**src/rtl/b10_vote_sink.sv**
```systemverilog
// Sink for the b10 voting controller's RTS/CTS port. It captures vote vectors into a FIFO,
// keeps a saturating tally per vote bit, and flags request timeouts.
module b10_vote_sink #(
    parameter int unsigned DEPTH   = 4,
    parameter int unsigned CNT_W   = 8,
    parameter int unsigned TIMEOUT = 15
) (
    input  logic             clk,
    input  logic             rst_n,
    input  logic             enable,
    input  logic             cts,
    input  logic [3:0]       v_out,
    output logic             rts,
    output logic [3:0]       data_out,
    output logic             data_valid,
    input  logic             data_ready,
    output logic             full,
    output logic [CNT_W-1:0] tally_0,
    output logic [CNT_W-1:0] tally_1,
    output logic [CNT_W-1:0] tally_2,
    output logic [CNT_W-1:0] tally_3,
    input  logic             clear_tally,
    output logic             timeout_err
);

    localparam int unsigned PW = $clog2(DEPTH);
    localparam int unsigned TW = (TIMEOUT > 1) ? $clog2(TIMEOUT) : 1;
    localparam logic [PW:0] DepthC = (PW + 1)'(DEPTH);
    localparam logic [TW-1:0] TmoLast = TW'((TIMEOUT > 0) ? TIMEOUT - 1 : 0);
    localparam logic [CNT_W-1:0] TallyMax = '1;

    typedef enum logic [1:0] {
        StIdle,
        StReq,
        StRel
    } state_e;

    state_e           state_q, state_d;
    logic [TW-1:0]    tmo_q, tmo_d;
    logic [3:0]       mem_q [DEPTH];
    logic [PW-1:0]    wr_q, rd_q;
    logic [PW:0]      cnt_q;
    logic [CNT_W-1:0] tally_q [4];
    logic [CNT_W-1:0] tally_d [4];
    logic             err_q, err_d;
    logic             push, pop, tmo_hit;

    assign push    = (state_q == StReq) && cts;
    assign pop     = (cnt_q != '0) && data_ready;
    // Expiry counts only on a cycle without CTS, so a late CTS still wins.
    assign tmo_hit = (TIMEOUT != 0) && (state_q == StReq) && !cts && (tmo_q == TmoLast);

    always_comb begin
        state_d = state_q;
        tmo_d   = tmo_q;
        unique case (state_q)
            StIdle: begin
                if (enable && (cnt_q < DepthC)) begin
                    state_d = StReq;
                    tmo_d   = '0;
                end
            end
            StReq: begin
                if (cts) begin
                    state_d = StRel;
                end else if (tmo_hit || !enable) begin
                    state_d = StIdle;
                end else begin
                    tmo_d = tmo_q + 1'b1;
                end
            end
            StRel: begin
                if (!cts) begin
                    state_d = StIdle;
                end
            end
            default: state_d = StIdle;
        endcase
    end

    always_ff @(posedge clk or negedge rst_n) begin
        if (!rst_n) begin
            state_q <= StIdle;
            tmo_q   <= '0;
        end else begin
            state_q <= state_d;
            tmo_q   <= tmo_d;
        end
    end

    always_ff @(posedge clk or negedge rst_n) begin
        if (!rst_n) begin
            for (int i = 0; i < DEPTH; i++) begin
                mem_q[i] <= '0;
            end
            wr_q  <= '0;
            rd_q  <= '0;
            cnt_q <= '0;
        end else begin
            if (push) begin
                mem_q[wr_q] <= v_out;
                wr_q        <= wr_q + 1'b1;
            end
            if (pop) begin
                rd_q <= rd_q + 1'b1;
            end
            case ({push, pop})
                2'b10:   cnt_q <= cnt_q + 1'b1;
                2'b01:   cnt_q <= cnt_q - 1'b1;
                default: cnt_q <= cnt_q;
            endcase
        end
    end

    always_comb begin
        for (int i = 0; i < 4; i++) begin
            tally_d[i] = tally_q[i];
            if (clear_tally) begin
                tally_d[i] = '0;
            end else if (push && v_out[i] && (tally_q[i] != TallyMax)) begin
                tally_d[i] = tally_q[i] + 1'b1;
            end
        end
        err_d = err_q;
        if (clear_tally) begin
            err_d = 1'b0;
        end else if (tmo_hit) begin
            err_d = 1'b1;
        end
    end

    always_ff @(posedge clk or negedge rst_n) begin
        if (!rst_n) begin
            for (int i = 0; i < 4; i++) begin
                tally_q[i] <= '0;
            end
            err_q <= 1'b0;
        end else begin
            for (int i = 0; i < 4; i++) begin
                tally_q[i] <= tally_d[i];
            end
            err_q <= err_d;
        end
    end

    assign rts         = (state_q == StReq);
    assign data_out    = mem_q[rd_q];
    assign data_valid  = (cnt_q != '0);
    assign full        = (cnt_q == DepthC);
    assign tally_0     = tally_q[0];
    assign tally_1     = tally_q[1];
    assign tally_2     = tally_q[2];
    assign tally_3     = tally_q[3];
    assign timeout_err = err_q;

endmodule

```
**config.mk**
```make
export PLATFORM = asap7
export DESIGN_NAME = b10_vote_sink
export DESIGN_NICKNAME = d
export VERILOG_FILES = /design/src/rtl/b10_vote_sink.sv
export SDC_FILE = /design/constraint.sdc
export NUM_CORES = 1
export LEC_CHECK = 0
export BUFFER_PORTS_ARGS = -buffer_cell BUFx3_ASAP7_75t_R
export CAP_MARGIN = 20
export CELL_PAD_IN_SITES_DETAIL_PLACEMENT = 0
export CELL_PAD_IN_SITES_GLOBAL_PLACEMENT = 1
export CORE_AREA = 3 3 13.2 13.4
export CORNER = BC
export CTS_CLUSTER_SIZE = 25
export DETAILED_ROUTE_END_ITERATION = 10
export DIE_AREA = 0 0 16.2 16.4
export PLACE_DENSITY = 0.88
export RECOVER_POWER = 100
export SLEW_MARGIN = 40
export SYNTH_ARGS = -nofsm -noshare
export SYNTH_HDL_FRONTEND = slang
export SYNTH_SLANG_ARGS = --single-unit
```
**constraint.sdc**
```tcl
# times in ps, capacitances in fF
create_clock -name clk -period 595 [get_ports clk]
set_input_delay 119 -clock clk [delete_from_list [all_inputs] [get_ports clk]]
set_output_delay 119 -clock clk [all_outputs]
set_load 2 [all_outputs]
```
==> impl_metrics.env, run 1 <==
export IMPL_floorplan_die_width_um=16.2
export IMPL_syn_instance_count=370
export IMPL_groute_layer_m3_usage_pct=9.09
export IMPL_clock_insertion_delay_at_the_later_pin_of_the_skew_report_ps=46
export IMPL_max_slew_margin_rel_pct=31.8
export IMPL_post_route_cells_drive_above_1_share_pct=23.0
export IMPL_synth_sequential_area_ratio_pct=45.7
export IMPL_clk_skew_ps=4.57
export IMPL_grt_ovfl_total=0
export IMPL_totalNegativeSetupSlack_ps=0
export IMPL_finish_net_count=478
export IMPL_finalMaxSlewViolations=0
export IMPL_timing_critical_path_to_type="output port"
export IMPL_h_tree_depth=3
export IMPL_dr_wl_m4_um=109
export IMPL_reported_max_cap_violation_count=0
export IMPL_worstSetupPathType="flop to output port"
export IMPL_finalHoldViolations=0
export IMPL_drt_m2_wl_um=378
export IMPL_yosysWarnings=1
export IMPL_via_count_of_the_first_global_routing_pass=3394
export IMPL_detail_route_vias_per_cell=6.84
export IMPL_comb_power_share_pct=37.5
export IMPL_clockPowerShare_pct=20.6
export IMPL_synth_largest_area_cell="DFFASRHQNx1_ASAP7_75t_R"
export IMPL_post_cts_repair_setup_buffers=0
export IMPL_finalWorstSetupSlack_ps=252
export IMPL_drt_initial_drc_count=126
export IMPL_cts_resized=0
export IMPL_synth_area_sq_um=51.4
export IMPL_io_buffers=49
export IMPL_drt_pre_antenna_iters=3
export IMPL_die_h_um=16.4
export IMPL_p_seq_share_pct=41.9
export IMPL_post_dp_hpwl_um=774
export IMPL_dp_worst_setup_slack_ps=295
export IMPL_setup_viol=0
export IMPL_fp_row_count=37
export IMPL_finalWeightedCongestion=0.510
export IMPL_rrSetupSlack_ps=336
export IMPL_hold_path_class="flop to flop"
export IMPL_syn2layout_area_growth_pct=15.9
export IMPL_antenna_cells=0
export IMPL_clock_tree_from_tritoncts="built"
export IMPL_vdd_ir_drop_worst_uv=2660
export IMPL_routed_wire_length_um=1050
export IMPL_critPathLaunchType="flop"
export IMPL_clkSlewWorstSetupHoldPaths_ps=24
export IMPL_synth_area_top_cells="DFFASRHQNx1_ASAP7_75t_R 46%, AO21x1_ASAP7_75t_R 4.8%, INVx1_ASAP7_75t_R 4.8%, NOR2x1_ASAP7_75t_R 4.6%, NAND2x1_ASAP7_75t_R 4.3%"
export IMPL_postSynth_asyncResetShare_pct=100
export IMPL_top_level_ports=50
export IMPL_path_max_fanout=16
export IMPL_power_density_mw_per_mm2=8830
export IMPL_post_route_drc_count=0
export IMPL_ctsLongestPathBuffers=2
export IMPL_finalWorstPathRequiredPeriod_ps=343
export IMPL_global_routing_m4_resource_utilization_pct=1.82
export IMPL_power_net_switching_w=0.000195
export IMPL_worstMarginPinSlew_ps=218
export IMPL_synth_top_area_share_pct=45.7
export IMPL_synth_area_per_cell_sq_um=0.139
export IMPL_start_util_pct=50.7
export IMPL_cts_inserted_buffers=9
export IMPL_grt_setup_unrepaired="no"
export IMPL_power_report_internal_total_w=0.000331
export IMPL_cts_sink_count=62
export IMPL_min_period_over_period_pct=57.6
export IMPL_die_area_sq_um=266
export IMPL_drt_antenna_violating_nets=0
export IMPL_vias=3739
export IMPL_fp_coreArea_sq_um=101
export IMPL_nFillCells=621
export IMPL_synth_flop_cell="DFFASRHQNx1_ASAP7_75t_R"
export IMPL_grt_start_max_net_pins=63
export IMPL_synthDistinctLibCells=32
export IMPL_outcome="complete, no violations"
export IMPL_gr_usage_m2_pct=10.7
export IMPL_root_buffer="BUFx2_ASAP7_75t_R"
export IMPL_worst_endpoint_required_ps=476
export IMPL_max_freq_ghz=2.92
export IMPL_critical_path_arrival_ps=224
export IMPL_static_leakage_power_nw=27.3
export IMPL_global_route_peak_usage_layer="M2"
export IMPL_wl_m3_um=515
export IMPL_postSynthRegisterBits=62
export IMPL_post_cts_hold_buffer_count=0
export IMPL_netSwitchingFraction_pct=37.0
export IMPL_grtUsageTotal_pct=4.79
export IMPL_post_drt_wl_per_cell_um=1.92
export IMPL_grt_pass1_wl_um=1680
-- cells in the mapped netlist (6+ instances only) --
cell type / n
DFFASRHQNx1_ASAP7_75t_R: 62
INVx1_ASAP7_75t_R: 56
AO21x1_ASAP7_75t_R: 28
NOR2x1_ASAP7_75t_R: 27
NAND2x1_ASAP7_75t_R: 25
AND3x1_ASAP7_75t_R: 22
BUFx2_ASAP7_75t_R: 20
OA21x2_ASAP7_75t_R: 16
OAI21x1_ASAP7_75t_R: 14
OR3x1_ASAP7_75t_R: 14
OA211x2_ASAP7_75t_R: 11
OR4x1_ASAP7_75t_R: 10
OR5x1_ASAP7_75t_R: 10
AND5x1_ASAP7_75t_R: 8
NAND3x1_ASAP7_75t_R: 7
XNOR2x2_ASAP7_75t_R: 7
AND4x1_ASAP7_75t_R: 6
AOI21x1_ASAP7_75t_R: 6
-- worst paths after layout --
kind                             from         end  cells after the start
setup / recovery           state_q[0]         rts                      3
hold / removal             tally_2[7]  tally_2[7]                      1
setup reg to reg           state_q[1]  tally_2[7]                      4
hold reg to reg            tally_2[7]  tally_2[7]                      1
max in group asynchronous       rst_n    tmo_q[3]                      1
min in group asynchronous       rst_n    mem_q[5]                      1
-- per-stage QoR --
step / utilization [%] / area (sq um) / power (W) / hold slack [ps] / instances
floorplan: - / 54.1 / 0.000390 / 40.2 / 431
global placement: 58.0 / 58.8 / 0.000426 / 42.1 / 531
detailed placement: 58.0 / 58.8 / 0.000429 / 42.3 / 531
CTS: 59.4 / 60.3 / 0.000535 / 42.5 / 547
global route: 58.8 / 59.6 / 0.000546 / 43.3 / 547
finish: 58.8 / 59.6 / 0.000526 / 42.2 / 547
-- flip-flops by register name, summed over array words and instances (netlist names) --
register / flops
mem_q: 16
tally_0: 8
tally_1: 8
tally_2: 8
tally_3: 8
tmo_q: 4
cnt_q: 3
rd_q: 2
state_q: 2
wr_q: 2
timeout_err: 1
-- cells by family (layout without fill, tap and decap cells) --
kind of cell | after synthesis | after routing | share of synthesized area [%]
buffers and inverters | 80 | 122 | 8.36
AOI/OAI and AO/OA | 83 | 83 | 17.6
xor gates and xnor gates | 8 | 8 | 2.49
other | 1 | 62 | 0.0850
DFF | 62 | 62 | 45.7
and+or+nand+nor | 136 | 136 | 25.7
-- worst max-delay path, cell delays in order, from the launching register on --
cell	delay [ps]
DFFASRHQNx1_ASAP7_75t_R	74
INVx1_ASAP7_75t_R	52
AND2x2_ASAP7_75t_R	32
BUFx2_ASAP7_75t_R	17
-- layer usage --
metal	part of all wire, %	up-vias
M6	0	0
M1	-	1401
M4	10	38
M5	4.3	0
M7	0	-
M3	49	215
M2	36	2085
-- layout make-up --
class | instances | area, sq um | area share [%]
multi-input combinational | 227 | 23.6 | 39.6
sequential | 62 | 23.5 | 39.4
timing repair buffer | 49 | 3.67 | 6.16
tie | 62 | 2.71 | 4.55
inverter | 57 | 2.49 | 4.18
tap | 74 | 2.16 | 3.62
clock buffer | 14 | 1.34 | 2.25
clock inverter | 2 | 0.160 | 0.269
-- cell usage in the layout (no fill, tap or decap) --
cell / instances
OR3x1_ASAP7_75t_R: 14
AOI211x1_ASAP7_75t_R: 3
BUFx3_ASAP7_75t_R: 7
OR5x1_ASAP7_75t_R: 10
INVx3_ASAP7_75t_R: 1
BUFx2_ASAP7_75t_R: 54
OAI21x1_ASAP7_75t_R: 14
INVx4_ASAP7_75t_R: 1
OR2x2_ASAP7_75t_R: 1
NOR3x1_ASAP7_75t_R: 1
INVx1_ASAP7_75t_R: 57
AO33x2_ASAP7_75t_R: 1
NAND2x1_ASAP7_75t_R: 25
AND5x1_ASAP7_75t_R: 8
AND2x2_ASAP7_75t_R: 5
OA21x2_ASAP7_75t_R: 16
AND4x1_ASAP7_75t_R: 6
OA211x2_ASAP7_75t_R: 11
XNOR2x2_ASAP7_75t_R: 7
TIEHIx1_ASAP7_75t_R: 62
AO31x2_ASAP7_75t_R: 1
NOR2x1_ASAP7_75t_R: 27
XOR2x2_ASAP7_75t_R: 1
AND3x1_ASAP7_75t_R: 22
AO22x1_ASAP7_75t_R: 1
DFFASRHQNx1_ASAP7_75t_R: 62
NAND3x1_ASAP7_75t_R: 7
OA31x2_ASAP7_75t_R: 1
OR4x1_ASAP7_75t_R: 10
AO21x1_ASAP7_75t_R: 28
AO32x1_ASAP7_75t_R: 1
BUFx12_ASAP7_75t_R: 2
AOI21x1_ASAP7_75t_R: 6
-- power groups by stage --
stage                     sequential, W  combinational (W)  clock (W)
after detailed placement       0.000225           0.000204          0
after global routing           0.000224           0.000208   0.000114
after floorplan                0.000204           0.000186          0
final                          0.000221           0.000197   0.000108
after CTS                      0.000221           0.000205   0.000109
after global placement         0.000223           0.000203          0
No activity file was read; power rests on OpenSTA's default activity.
==> run 2, diff against run 1 <==
CORE_AREA = 3 3 14.2 14.4   (was 3 3 13.2 13.4)
DIE_AREA = 0 0 17.2 17.4   (was 0 0 16.2 16.4)
PLACE_DENSITY = 0.78   (was 0.88)
clock period = 300 ps   (was 595 ps; I/O delays follow)
==> run 2 against run 1 <==
  * Clock-buffer cell count down 1
  * Wire length up 3.3%
  * Largest power group unchanged
  * Largest cell class unchanged
  * Sequential cell count stayed put
  * Worst hold slack lost 16 ps
  * Via count shrank 1.5%
  * Highest routed layer unchanged
  * Utilization fell by 9.8 points
  * Combinational power is 110% higher
  * Clock skew down 1.7 ps
  * Sequential share of layout area is 0.48 points lower
  * Critical path depth increased by 1
==> impl_metrics.env, run 2 (synthesis gave the netlist of run 1 again) <==
export IMPL_outcome="complete, no violations"
export IMPL_h_tree_depth=3
export IMPL_finalHoldViolations=0
export IMPL_grt_pass1_wl_um=1720
export IMPL_timing_critical_path_to_type="output port"
export IMPL_static_leakage_power_nw=28.0
export IMPL_power_net_switching_w=0.000378
export IMPL_netSwitchingFraction_pct=34.8
export IMPL_nFillCells=669
export IMPL_finalMaxSlewViolations=0
export IMPL_post_cts_hold_buffer_count=0
export IMPL_drt_pre_antenna_iters=3
export IMPL_mostFrequentLayoutCells="62 x DFFASRHQNx1_ASAP7_75t_R, 62 x TIEHIx1_ASAP7_75t_R, 56 x INVx1_ASAP7_75t_R"
export IMPL_grt_setup_unrepaired="no"
export IMPL_whs_ps=26.5
export IMPL_postLayoutCellArea_sq_um=60.4
export IMPL_clk_skew_ps=2.91
export IMPL_reported_max_cap_violation_count=0
export IMPL_grtUsageTotal_pct=4.40
export IMPL_drt_initial_drc_count=105
export IMPL_via_count_of_the_first_global_routing_pass=3369
export IMPL_vdd_ir_drop_worst_uv=9130
export IMPL_setup_viol=0
export IMPL_largest_register_ff_count=16
export IMPL_syn2layout_area_growth_pct=17.3
export IMPL_worst_endpoint_required_ps=240
export IMPL_io_buffers=49
export IMPL_critPathLaunchType="flop"
export IMPL_top_level_ports=50
export IMPL_dp_worst_setup_slack_ps=59.3
export IMPL_fp_coreArea_sq_um=123
export IMPL_post_route_cells_drive_above_1_share_pct=23.3
export IMPL_finish_net_count=481
export IMPL_post_dp_hpwl_um=803
export IMPL_hold_path_class="input port to flop"
export IMPL_clock_insertion_delay_at_the_later_pin_of_the_skew_report_ps=46
export IMPL_cts_sink_count=62
export IMPL_worstMarginPinSlew_ps=146
export IMPL_die_area_sq_um=299
export IMPL_post_route_drc_count=0
export IMPL_ctsLongestPathBuffers=2
export IMPL_largest_register="mem_q"
export IMPL_path_max_fanout=16
export IMPL_comb_power_share_pct=38.0
export IMPL_critical_path_arrival_ps=208
export IMPL_finalWorstSetupSlack_ps=32.2
export IMPL_fp_row_count=41
export IMPL_cts_resized=0
export IMPL_clkSlewWorstSetupHoldPaths_ps=15
export IMPL_min_period_over_period_pct=89.3
export IMPL_vias=3684
export IMPL_finalWeightedCongestion=0.520
export IMPL_grt_start_max_net_pins=63
export IMPL_clockPowerShare_pct=23.0
export IMPL_totalNegativeSetupSlack_ps=0
export IMPL_grt_ovfl_total=0
export IMPL_root_buffer="BUFx4_ASAP7_75t_R"
export IMPL_floorplan_die_width_um=17.2
export IMPL_dpl_instance_area_sq_um=59.2
export IMPL_drt_antenna_violating_nets=0
export IMPL_start_util_pct=41.8
export IMPL_power_density_mw_per_mm2=18000
export IMPL_cts_inserted_buffers=9
export IMPL_dp_cells=541
export IMPL_max_freq_ghz=3.73
export IMPL_detail_route_vias_per_cell=6.64
export IMPL_post_drt_wl_per_cell_um=1.95
export IMPL_finalWorstPathRequiredPeriod_ps=268
export IMPL_routed_wire_length_um=1080
export IMPL_die_h_um=17.4
export IMPL_p_seq_share_pct=39.0
export IMPL_post_cts_repair_setup_buffers=0
export IMPL_worstSetupPathType="flop to output port"
export IMPL_power_report_internal_total_w=0.000708
export IMPL_clock_tree_from_tritoncts="built"
export IMPL_fin_cells=555
export IMPL_antenna_cells=0
export IMPL_max_slew_margin_rel_pct=54.4
run 2: changes by cell type in the layout (fill, tap and decap cells not counted):
cell,before,now
BUFx2_ASAP7_75t_R,54,44
BUFx4_ASAP7_75t_R,0,9
BUFx8_ASAP7_75t_R,0,2
BUFx3_ASAP7_75t_R,7,8
INVx1_ASAP7_75t_R,57,56
INVx4_ASAP7_75t_R,1,0
run 2: cell type report:
type                    count  area (sq um)  share of cell area [%]
well taps                  82          2.39                    3.96
multi-input cells         227          23.6                    39.1
inverters                  57          2.52                    4.18
tie cells                  62          2.71                    4.49
clock buffers              13          1.74                    2.87
flip-flops and latches     62          23.5                    38.9
repair buffers             52          3.91                    6.47
run 2: layer usage:
metal	up-vias	wire, um	global-route usage (%)
M7	-	0	0
M6	0	0	0
M5	0	54	1.81
M4	39	104	2.11
M3	182	515	8.28
M2	2059	409	9.38
M1	1404	-	-
run 2: final timing paths:
kind / start / to / slack [ps] / cells after the start
max: state_q[0] / rts / 32 / 4
min: clear_tally / tally_2[7] / 26 / 2
max reg2reg: state_q[0] / cnt_q[0] / 81 / 5
min reg2reg: tally_2[7] / tally_2[7] / 43 / 1
max in group asynchronous: rst_n / tally_3[0] / 173 / 2
min in group asynchronous: rst_n / rd_q[0] / 27 / 1
run 2: power by group through the flow:
stage	combinational, W	sequential, W	clock [W]
3_5_place_dp	0.000428	0.000430	0
2_1_floorplan	0.000369	0.000405	0
3_3_place_gp	0.000424	0.000429	0
5_1_grt	0.000436	0.000430	0.000264
6_report	0.000413	0.000423	0.000250
4_1_cts	0.000430	0.000424	0.000253
run 2: per-stage QoR:
stage	utilization, %	total power, W
3_3_place_gp	48.1	0.000853
4_1_cts	49.5	0.00111
2_1_floorplan	-	0.000773
5_1_grt	49.0	0.00113
6_report	49.0	0.00109
3_5_place_dp	48.1	0.000858
run 2: critical path, cell delays in order (launching register included):
cell,delay [ps]
DFFASRHQNx1_ASAP7_75t_R,40
BUFx2_ASAP7_75t_R,28
INVx1_ASAP7_75t_R,42
AND2x2_ASAP7_75t_R,32
BUFx2_ASAP7_75t_R,17
